File: config.mk
export PLATFORM = asap7
export DESIGN_NAME = add_sub_seq
export DESIGN_NICKNAME = d
export VERILOG_FILES = /design/src/rtl/add_sub_pkg.sv /design/src/rtl/slice_adder.sv /design/src/rtl/add_sub_seq.sv
export SDC_FILE = /design/constraint.sdc
export NUM_CORES = 1
export LEC_CHECK = 0
export ABC_AREA = 1
export BUFFER_PORTS_ARGS = -buffer_cell BUFx2_ASAP7_75t_R
export CELL_PAD_IN_SITES_DETAIL_PLACEMENT = 1
export CELL_PAD_IN_SITES_GLOBAL_PLACEMENT = 2
export CORE_ASPECT_RATIO = 0.75
export CORE_UTILIZATION = 35
export CORNER = BC
export CTS_BUF_LIST = BUFx8_ASAP7_75t_R
export DETAILED_ROUTE_END_ITERATION = 6
export PLACE_DENSITY_LB_ADDON = 0.1
export SLEW_MARGIN = 30
export SYNTH_ARGS = -nofsm -noshare
export SYNTH_HDL_FRONTEND = slang
export SYNTH_SLANG_ARGS = --single-unit
File: constraint.sdc
# times in ps, capacitances in fF
create_clock -name clk -period 420 [get_ports clk]
set_input_delay 63 -clock clk [delete_from_list [all_inputs] [get_ports clk]]
set_output_delay 63 -clock clk [all_outputs]
set_load 1 [all_outputs]
File: src/rtl/add_sub_pkg.sv
`default_nettype none
// ============================================================================
// Module      : add_sub_pkg
// Description : Shared types and constants for the sequential add/subtract
//               unit: FSM state encoding, opcode values and the saturation
//               limits used when ADD_SUB_SATURATE_EN is defined.
// Revision    : 1.0 - initial release
// ============================================================================
package add_sub_pkg;

    typedef enum logic [1:0] {
        IDLE = 2'd0,
        CALC = 2'd1,
        DONE = 2'd2
    } state_t;

    localparam logic OP_ADD = 1'b0;
    localparam logic OP_SUB = 1'b1;

    // Datapath width the saturation limits are derived from.
    localparam int DATA_WIDTH = 16;

    localparam logic [DATA_WIDTH-1:0] SAT_MAX = {1'b0, {(DATA_WIDTH-1){1'b1}}};
    localparam logic [DATA_WIDTH-1:0] SAT_MIN = {1'b1, {(DATA_WIDTH-1){1'b0}}};

endpackage : add_sub_pkg
`default_nettype wire

File: src/rtl/slice_adder.sv
`default_nettype none
// ============================================================================
// Module      : slice_adder
// Description : SLICE-bit ripple-carry adder. Besides the sum and carry-out it
//               exposes the carry into its most significant bit so the caller
//               can derive signed overflow on the top slice.
// Ports       : a, b  - slice operands
//               cin   - carry in
//               sum   - slice sum
//               cout  - carry out of the slice MSB
//               cmsb  - carry into the slice MSB
// Revision    : 1.0 - initial release
// ============================================================================
module slice_adder #(
    parameter int SLICE = 4
) (
    input  logic [SLICE-1:0] a,
    input  logic [SLICE-1:0] b,
    input  logic             cin,
    output logic [SLICE-1:0] sum,
    output logic             cout,
    output logic             cmsb
);

    logic [SLICE:0] w_carry;

    always_comb begin
        w_carry    = '0;
        sum        = '0;
        w_carry[0] = cin;
        for (int i = 0; i < SLICE; i++) begin
            sum[i]       = a[i] ^ b[i] ^ w_carry[i];
            w_carry[i+1] = (a[i] & b[i]) | (a[i] & w_carry[i]) | (b[i] & w_carry[i]);
        end
    end

    assign cout = w_carry[SLICE];
    assign cmsb = w_carry[SLICE-1];

endmodule : slice_adder
`default_nettype wire

File: src/rtl/add_sub_seq.sv
`default_nettype none
// ============================================================================
// Module      : add_sub_seq
// Description : Multi-cycle two's-complement add/subtract unit. One SLICE-bit
//               chunk is added per clock through a single time-multiplexed
//               slice_adder, giving a short carry path at the cost of NSLICE
//               cycles of latency. Valid/ready handshake on input and output.
// Config      : ADD_SUB_SATURATE_EN - when defined, an overflowing result is
//               clamped to SAT_MAX / SAT_MIN (chosen by the sign of A). The
//               saturation limits assume WIDTH == DATA_WIDTH.
// Ports       : clk, rst_n           - clock, async active-low reset
//               in_valid / in_ready  - operand handshake (ready only in IDLE)
//               op                   - 0 = A+B, 1 = A-B
//               a, b                 - signed operands
//               out_valid / out_ready- result handshake (valid only in DONE)
//               result, overflow     - sum/difference and signed overflow
// Revision    : 1.0 - initial release
// ============================================================================
module add_sub_seq
    import add_sub_pkg::*;
#(
    parameter int WIDTH = DATA_WIDTH,
    parameter int SLICE = 4
) (
    input  logic             clk,
    input  logic             rst_n,
    input  logic             in_valid,
    output logic             in_ready,
    input  logic             op,
    input  logic [WIDTH-1:0] a,
    input  logic [WIDTH-1:0] b,
    output logic             out_valid,
    input  logic             out_ready,
    output logic [WIDTH-1:0] result,
    output logic             overflow
);

    localparam int NSLICE = WIDTH / SLICE;
    localparam int CNT_W  = (NSLICE > 1) ? $clog2(NSLICE) : 1;
    localparam logic [CNT_W-1:0] LAST_CNT = CNT_W'(NSLICE - 1);

    state_t r_state;
    state_t w_next;

    // Operands and result viewed as an array of slices so the active slice
    // can be selected directly by the slice counter.
    logic [NSLICE-1:0][SLICE-1:0] r_a;
    logic [NSLICE-1:0][SLICE-1:0] r_b;
    logic [NSLICE-1:0][SLICE-1:0] r_result;
    logic                         r_carry;
    logic                         r_overflow;
    logic [CNT_W-1:0]             r_cnt;

    logic [SLICE-1:0] w_sum;
    logic             w_cout;
    logic             w_cmsb;
    logic             w_accept;
    logic             w_last;
    logic             w_ovf;

    slice_adder #(
        .SLICE (SLICE)
    ) u_slice_adder (
        .a    (r_a[r_cnt]),
        .b    (r_b[r_cnt]),
        .cin  (r_carry),
        .sum  (w_sum),
        .cout (w_cout),
        .cmsb (w_cmsb)
    );

    // ------------------------------------------------------------------
    // FSM
    // ------------------------------------------------------------------
    always_ff @(posedge clk or negedge rst_n) begin
        if (!rst_n) begin
            r_state <= IDLE;
        end else begin
            r_state <= w_next;
        end
    end

    always_comb begin
        w_next    = r_state;
        in_ready  = 1'b0;
        out_valid = 1'b0;
        case (r_state)
            IDLE: begin
                in_ready = 1'b1;
                if (in_valid) begin
                    w_next = CALC;
                end
            end
            CALC: begin
                if (r_cnt == LAST_CNT) begin
                    w_next = DONE;
                end
            end
            DONE: begin
                out_valid = 1'b1;
                if (out_ready) begin
                    w_next = IDLE;
                end
            end
            default: begin
                w_next = IDLE;
            end
        endcase
    end

    assign w_accept = (r_state == IDLE) && in_valid;
    assign w_last   = (r_state == CALC) && (r_cnt == LAST_CNT);
    // Signed overflow: carry into the MSB differs from carry out of the MSB.
    assign w_ovf    = w_cmsb ^ w_cout;

    // ------------------------------------------------------------------
    // Datapath
    // ------------------------------------------------------------------
    always_ff @(posedge clk or negedge rst_n) begin
        if (!rst_n) begin
            r_a        <= '0;
            r_b        <= '0;
            r_result   <= '0;
            r_carry    <= 1'b0;
            r_overflow <= 1'b0;
            r_cnt      <= '0;
        end else if (w_accept) begin
            // Subtraction is A + ~B + 1: invert B here, the +1 enters as carry.
            r_a     <= a;
            r_b     <= (op == OP_SUB) ? ~b : b;
            r_carry <= op;
            r_cnt   <= '0;
        end else if (r_state == CALC) begin
            r_result[r_cnt] <= w_sum;
            r_carry         <= w_cout;
            r_cnt           <= w_last ? '0 : r_cnt + 1'b1;
            if (w_last) begin
                r_overflow <= w_ovf;
`ifdef ADD_SUB_SATURATE_EN
                // Overflow can only occur when A and B' share a sign, so the
                // sign of A gives the direction of the true result.
                if (w_ovf) begin
                    r_result <= r_a[NSLICE-1][SLICE-1] ? SAT_MIN : SAT_MAX;
                end
`endif
            end
        end
    end

    assign result   = r_result;
    assign overflow = r_overflow;

endmodule : add_sub_seq
`default_nettype wire
==> results.json, run 1 <==
{
  "place_hpwl_um": 662,
  "power_density_nw_per_um2": 23500,
  "wl_um": 852,
  "ff2ff_path_depth": 12,
  "place_congestion": 0.544,
  "worst-path-buf-inv": 3,
  "synth_top_area_cell": "DFFASRHQNx1",
  "die_w_um": 15.4,
  "tns_ps": 0,
  "cp_common_cell": "FAx1",
  "cp.required_ps": 445,
  "postCtsResizedCells": 0,
  "rr_endpoint": "result[3]",
  "numCtsBuffers": 5,
  "reg2reg_from": "r_cnt[1]",
  "std_cell_rows": 37,
  "critical_path.endpoint": "result[3]",
  "holdBufCountCts": 0,
  "synth_area_per_cell_um2": 0.152,
  "period_minus_slack_ps": 363,
  "ir_drop_mv": 5.10,
  "grt_usage_pct": 5.83,
  "setup_viol": 0,
  "ys.warnings.count": 1,
  "cts.sinks": 54,
  "clkTransAtPathRegs_ps": 15,
  "hp-class": "input pin to flip-flop",
  "fin_skew_ps": 2.23,
  "ant_nets": 0,
  "timing.fmax_ghz": 2.76,
  "num_vias": 2759,
  "p_total_mw": 1.30,
  "cts_tree": "built",
  "slowest_stage": "DFFASRHQNx1",
  "ctsRootBufferMaster": "BUFx8",
  "grt_pass1_vias": 2799,
  "crit_type": "flip-flop to flip-flop",
  "drc": 0,
  "die_area_um2": 187,
  "syn_to_final_growth_pct": 17.2,
  "netlist_top_cells_area": "DFFASRHQNx1 (43%), OAI21x1 (9.6%), NAND2x1 (9.4%), NAND2x2 (6.1%), XNOR2x2 (5.4%)",
  "synth_top_cell_area_share_pct": 43.1,
  "dr_wl_m3_um": 383,
  "fp.coreArea_um2": 134,
  "grt_pass1_wl_um": 1400,
  "avgViaCountPerCell": 5.60,
  "start_util_pct": 35.5,
  "syn_area_um2": 47.4,
  "fin_nets": 459,
  "htreeDepth": 2,
  "status": "finished, final reports clean",
  "pin_count": 56,
  "place_inst": 485,
  "rsz0062_at_grt": "no",
  "cp.arrival_ps": 387,
  "crit_start": "r_cnt[1]",
  "synth-seq-area-share_pct": 43.1,
  "clock_latency_ps": 38,
  "portBuffers": 55,
  "worstSetupEndpointType": "flip-flop",
  "tightest_slew_ps": 217,
  "wire_per_inst_um": 1.73,
  "cp_num_cells": 12,
  "start_kind": "flip-flop",
  "drive_above_1_share_pct": 28.9,
  "wl_m2_um": 399,
  "crit_fanout": 8,
  "fillCellCount": 860,
  "yosysUniqueCellTypes": 30,
  "syn_inst": 313,
  "leakage_nw": 27.0,
  "grt_max_degree": 55,
  "crit_family": "adder cells",
  "first_pass_iters": 3,
  "antenna_cells": 0,
  "postCtsSetupBuffers": 0,
  "drt_iter0_drc": 33,
  "slew_headroom_pct": 32.3,
  "drv_slew": 0,
  "worstPathCellList": "NAND2x2 > INVx3 > AOI22x1 > NAND2x1 > FAx1 > FAx1 > INVx1 > FAx1 > FAx1 > INVx1 > NOR2x1 > NOR2x1",
  "cap_violations": 0,
  "grt_overflow": 0,
  "max_stage_delay_ps": 78,
  "clockBufferDepth": 2,
  "r2r_setup_slack_ps": 57,
  "layout.cells.non_filler": 493,
  "period_share_pct": 86.4,
  "die_height_um": 12.1,
  "worstHoldPathCells": 3,
  "finalHoldViolations": 0,
  "ys_ff_latch": 54,
  "wl_m4_um": 47
}
==> through the flow <==
step                      hold WS [ps]  worst slack [ps]  instance area [um^2]  utilization, %
after floorplan                   36.9              97.8                  49.8               -
after detailed placement          38.6              58.2                  54.4            40.7
after CTS                         36.2              55.3                  55.6            41.6
final                             36.6              57.3                  55.6            41.6
after global routing              36.2              37.9                  55.6            41.6
after global placement            38.3              64.5                  54.4            40.7
==> logic make-up (layout without fill, tap and decap cells) <==
logic type,Yosys count,count (layout),share of synthesized area (%)
other,1,54,0.0922
flip-flops,54,54,43.1
buffers and inverters,67,120,9.22
XOR/XNOR,17,17,5.75
adder cells (fa/ha/maj),4,4,1.72
AO/OA/AOI/OAI,62,62,15.7
AND/OR/NAND/NOR,108,108,24.4
==> tightest hold or removal path, stage by stage <==
cell and delay [ps]:
BUFx2 11, NAND2x1 8, OAI21x1 6
==> area by class of cell <==
type	count	area, um^2	area share (%)
multi-input cells	191	22.6	40.6
flip-flops and latches	54	20.5	36.8
repair buffers	58	4.27	7.68
inverters	54	2.58	4.64
tie cells	54	2.36	4.25
well taps	74	2.16	3.88
clock buffers	6	1.05	1.89
clock inverters	2	0.146	0.262
==> sequential cells by signal, indices dropped and copies added (netlist names) <==
name	cells
overflow	1
r_a	16
r_b	16
r_carry	1
r_cnt	2
r_state	2
result	16
==> cells in the final DEF (no fill, tap or decap), drive strengths merged <==
cell       synthesis  layout
XOR2               1       1
AOI22              8       8
DFFASRHQN         54      54
FA                 4       4
NOR3               1       1
OAI22              4       4
AO21               1       1
TIEHI              1      54
INV               54      56
AND2               1       1
AOI21              1       1
NOR2              26      26
NAND2             71      71
NAND3              8       8
OAI21             39      39
AND3               1       1
AO22               1       1
OA21               8       8
XNOR2             16      16
BUF               13      64
==> worst min path at each step <==
stage,startpoint,endpoint,slack [ps]
2_1_floorplan,r_a[11],r_a[11],37
3_3_place_gp,r_a[3],r_a[3],38
3_5_place_dp,r_a[0],r_a[0],39
4_1_cts,a[7],r_a[7],36
5_1_grt,a[3],r_a[3],36
6_report,a[4],r_a[4],37
==> cell usage after synthesis (all sizes together) <==
library cell	instances
NAND3	8
NOR2	26
DFFASRHQN	54
OAI21	39
XNOR2	16
TIEHI	1
AO21	1
AOI22	8
NAND2	71
AO22	1
XOR2	1
FA	4
INV	54
OAI22	4
AOI21	1
AND3	1
OA21	8
BUF	13
AND2	1
NOR3	1
==> power breakdown <==
| part | total [mW] | switching (mW) | internal (mW) | leakage, nW |
|---|---|---|---|---|
| Combinational | 0.766 | 0.488 | 0.278 | 19.8 |
| Sequential | 0.405 | 0.0748 | 0.331 | 6.19 |
| Clock | 0.133 | 0.0658 | 0.0674 | 1.01 |
| Total | 1.30 | 0.628 | 0.676 | 27.0 |
==> layer usage <==
metal	share of wire [%]	GRT usage, %	vias up
M1	-	-	1103
M2	47	14.8	1537
M3	45	10.4	87
M4	5.5	2.12	32
M5	2.5	1.39	0
M6	0	0	0
M7	0	0	-
Power figures use the tool's default switching activity.
==> run 2: changes to the inputs <==
==> constraint.sdc (replaced) <==
# times in ps, capacitances in fF
create_clock -name clk -period 410 [get_ports clk]
set_input_delay 61.5 -clock clk [delete_from_list [all_inputs] [get_ports clk]]
set_output_delay 61.5 -clock clk [all_outputs]
set_load 1 [all_outputs]
==> results.json, run 2 (synthesis gave the netlist of run 1 again) <==
{
  "status": "finished, final reports clean",
  "die_height_um": 12.1,
  "wire_per_inst_um": 1.75,
  "postCtsSetupBuffers": 0,
  "rsz0062_at_grt": "no",
  "place_congestion": 0.552,
  "syn_to_final_growth_pct": 16.8,
  "clock_latency_ps": 39,
  "cp.arrival_ps": 392,
  "regArea_um2": 20.5,
  "worstSetupEndpointType": "flip-flop",
  "slowest_stage": "DFFASRHQNx1",
  "ant_nets": 0,
  "avgViaCountPerCell": 5.72,
  "start_util_pct": 35.5,
  "max_stage_delay_ps": 79,
  "holdBufCountCts": 0,
  "hold-worst-slack_ps": 35.4,
  "drc": 0,
  "cp_common_cell": "FAx1",
  "grt_max_degree": 55,
  "period_minus_slack_ps": 368,
  "multi_input_area_um2": 22.6,
  "tightest_slew_ps": 207,
  "drt_iter0_drc": 66,
  "cts_tree": "built",
  "cp.required_ps": 434,
  "pin_count": 56,
  "htreeDepth": 2,
  "fin_skew_ps": 3.07,
  "ctsRootBufferMaster": "BUFx8",
  "portBuffers": 55,
  "num_vias": 2808,
  "cts.sinks": 54,
  "grt_pass1_vias": 2825,
  "crit_fanout": 6,
  "numCtsBuffers": 5,
  "fp.coreArea_um2": 134,
  "antenna_cells": 0,
  "cap_violations": 0,
  "mostFrequentLayoutCells": "BUFx2 (55), DFFASRHQNx1 (54), TIEHIx1 (54)",
  "fillCellCount": 816,
  "drive_above_1_share_pct": 28.5,
  "first_pass_iters": 2,
  "grt_overflow": 0,
  "clockBufferDepth": 2,
  "timing.fmax_ghz": 2.72,
  "start_kind": "flip-flop",
  "die_w_um": 15.4,
  "grt_usage_pct": 5.82,
  "period_share_pct": 89.7,
  "post-route-util_pct": 41.4,
  "final_common_cell": "BUFx2",
  "place_hpwl_um": 674,
  "crit_type": "flip-flop to flip-flop",
  "setup_viol": 0,
  "wl_um": 858,
  "postCtsResizedCells": 0,
  "clkTransAtPathRegs_ps": 16,
  "hp-class": "input pin to flip-flop",
  "fin_nets": 458,
  "worst-path-buf-inv": 3,
  "tns_ps": 0,
  "worstPathCellList": "NAND2x2 > INVx3 > AOI22x1 > NAND2x1 > FAx1 > FAx1 > INVx1 > FAx1 > FAx1 > INVx1 > NOR2x1 > NOR2x1",
  "ir_drop_mv": 4.46,
  "die_area_um2": 187,
  "finalHoldViolations": 0,
  "grt_pass1_wl_um": 1390,
  "leakage_nw": 26.9,
  "slew_headroom_pct": 35.2,
  "std_cell_rows": 37,
  "crit_family": "adder cells",
  "drv_slew": 0,
  "power_density_nw_per_um2": 24000
}
[run 2: cell count changes in the layout (fill, tap and decap cells not counted)]
cell   delta
INVx3     -1
BUFx3     -1
[run 2: metal layers]
metal	GRT usage [%]	wire, um
M4	1.89	48
M6	0	0
M5	1.43	26
M2	14.5	399
M7	0	0
M3	10.8	384
[run 2: worst min-delay path: stages]
cell and delay [ps]:
BUFx2 11, NAND2x1 8, OAI21x1 6
[run 2: cell type report]
type | instances | area share [%]
Sequential cell | 54 | 36.9
Tap cell | 74 | 3.89
Clock buffer | 6 | 1.89
Tie cell | 54 | 4.26
Timing Repair Buffer | 57 | 7.55
Multi-Input combinational cell | 191 | 40.7
Clock inverter | 1 | 0.132
Inverter | 54 | 4.66
[run 2: worst paths after layout]
path,depth (start not counted),slack [ps],startpoint,to
min in group asynchronous,1,55,rst_n,r_a[7]
setup reg to reg,12,42,r_cnt[0],result[3]
hold reg to reg,1,38,r_a[7],r_a[7]
hold / removal,3,35,a[1],r_a[1]
max in group asynchronous,1,314,rst_n,r_b[15]
setup / recovery,12,42,r_cnt[0],result[3]
[run 2: per-stage QoR]
| step | std cells | instance area, um^2 | total power [mW] | setup slack, ps |
|---|---|---|---|---|
| finish | 491 | 55.4 | 1.33 | 42.2 |
| global route | 491 | 55.4 | 1.39 | 28.4 |
| CTS | 491 | 55.4 | 1.35 | 39.0 |
| detailed placement | 484 | 54.3 | 1.22 | 42.3 |
| global placement | 484 | 54.3 | 1.21 | 49.6 |
| floorplan | 366 | 49.8 | 1.12 | 87.8 |
[run 2: power breakdown]
group	internal [mW]	switching, mW
Clock	0.0678	0.0633
Sequential	0.339	0.0826
Combinational	0.284	0.493
==> run 3: changes to the inputs <==
--- a/config.mk
+++ b/config.mk
@@ -9,12 +9,13 @@
 export BUFFER_PORTS_ARGS = -buffer_cell BUFx2_ASAP7_75t_R
 export CELL_PAD_IN_SITES_DETAIL_PLACEMENT = 1
 export CELL_PAD_IN_SITES_GLOBAL_PLACEMENT = 2
-export CORE_ASPECT_RATIO = 0.75
+export CORE_ASPECT_RATIO = 1.25
 export CORE_UTILIZATION = 35
 export CORNER = BC
 export CTS_BUF_LIST = BUFx8_ASAP7_75t_R
 export DETAILED_ROUTE_END_ITERATION = 6
 export PLACE_DENSITY_LB_ADDON = 0.1
+export SKIP_CTS_REPAIR_TIMING = 1
 export SLEW_MARGIN = 30
 export SYNTH_ARGS = -nofsm -noshare
 export SYNTH_HDL_FRONTEND = slang
==> results.json, run 3 (synthesis gave the netlist of run 1 again) <==
{
  "setup_viol": 0,
  "drv_slew": 0,
  "period_share_pct": 88.7,
  "power_density_nw_per_um2": 23700,
  "syn_to_final_growth_pct": 18.3,
  "first_pass_iters": 3,
  "place_congestion": 0.533,
  "rsz0062_at_grt": "no",
  "tns_ps": 0,
  "cap_violations": 0,
  "grt_overflow": 0,
  "avgViaCountPerCell": 5.52,
  "fillCellCount": 854,
  "clkTransAtPathRegs_ps": 15,
  "finalHoldViolations": 0,
  "cp.arrival_ps": 388,
  "place_hpwl_um": 675,
  "ctsRootBufferMaster": "BUFx8",
  "antenna_cells": 0,
  "die_area_um2": 186,
  "portBuffers": 55,
  "worstSetupEndpointType": "flip-flop",
  "tightest_slew_ps": 205,
  "fin_ws_ps": 46.2,
  "cp.required_ps": 434,
  "grt_usage_pct": 6.04,
  "wire_per_inst_um": 1.66,
  "grt_max_degree": 55,
  "fin_nets": 459,
  "fin_skew_ps": 3.15,
  "start_kind": "flip-flop",
  "htreeDepth": 2,
  "grt_pass1_wl_um": 1420,
  "slew_headroom_pct": 35.9,
  "crit_fanout": 8,
  "numCtsBuffers": 5,
  "fp.coreArea_um2": 132,
  "place_ws_ps": 49.2,
  "status": "finished, final reports clean",
  "ir_drop_mv": 6.12,
  "pin_count": 56,
  "grt_pass1_vias": 2941,
  "drc": 0,
  "wl_um": 850,
  "ant_nets": 0,
  "clock_latency_ps": 39,
  "cts_tree": "built",
  "cts.sinks": 54,
  "final_common_cell": "BUFx2",
  "drt_iter0_drc": 72,
  "start_util_pct": 36.1,
  "leakage_nw": 26.9,
  "clockBufferDepth": 2,
  "drive_above_1_share_pct": 28.6,
  "num_vias": 2830,
  "hp-class": "input pin to flip-flop",
  "p_total_mw": 1.33,
  "period_minus_slack_ps": 364,
  "die_height_um": 15.0,
  "mostFrequentLayoutCells": "BUFx2 (55), DFFASRHQNx1 (54), TIEHIx1 (54)",
  "crit_type": "flip-flop to flip-flop",
  "timing.fmax_ghz": 2.75,
  "die_w_um": 12.4,
  "std_cell_rows": 47
}
## run 3: cell count changes in the layout (fill, tap and decap cells not counted), sizes merged
cell  delta
INV      +1
BUF      +1
## run 3: per-stage QoR
stage	hold WS [ps]	cell area, um^2	instances	util, %
2_1_floorplan	36.9	49.8	366	-
3_3_place_gp	38.3	55.0	505	41.8
6_report	35.0	56.1	513	42.7
3_5_place_dp	38.2	55.0	505	41.8
5_1_grt	35.0	56.1	513	42.7
4_1_cts	35.0	56.1	513	42.7
## run 3: final timing paths
kind                           from         to  slack, ps  cells after the start
setup / recovery           r_cnt[1]  result[3]         46                     12
hold / removal                 a[3]     r_a[3]         35                      3
setup reg to reg           r_cnt[1]  result[3]         46                     12
hold reg to reg              r_a[0]     r_a[0]         38                      1
max in group asynchronous     rst_n  result[3]        317                      1
min in group asynchronous     rst_n    r_a[10]         54                      1
## run 3: metal layers
metal	routed length (um)	GRT usage, %
M7	0	0
M6	0	0
M5	42	2.37
M4	50	1.95
M3	459	13.2
M2	297	11.7
## run 3: area by class of cell
cell class                      count  area, um^2  share of cell area (%)
Clock buffer                        6        1.05                    1.87
Clock inverter                      2       0.102                   0.182
Inverter                           54        2.58                    4.60
Multi-Input combinational cell    191        22.6                    40.2
Sequential cell                    54        20.5                    36.5
Tap cell                           94        2.74                    4.88
Tie cell                           54        2.36                    4.21
Timing Repair Buffer               58        4.27                    7.61
## run 3: power breakdown
part	internal [mW]	leakage [nW]	switching, mW
logic	0.284	19.8	0.498
clock network	0.0678	0.962	0.0636
registers	0.339	6.19	0.0757
## run 3: worst max-delay path: stages, from the launching register on
cell and delay [ps]:
DFFASRHQNx1 77, NAND2x2 32, INVx3 19, AOI22x1 16
NAND2x1 12, FAx1 27, FAx1 22, INVx1 14
FAx1 25, FAx1 54, INVx1 26, NOR2x1 15
NOR2x1 9
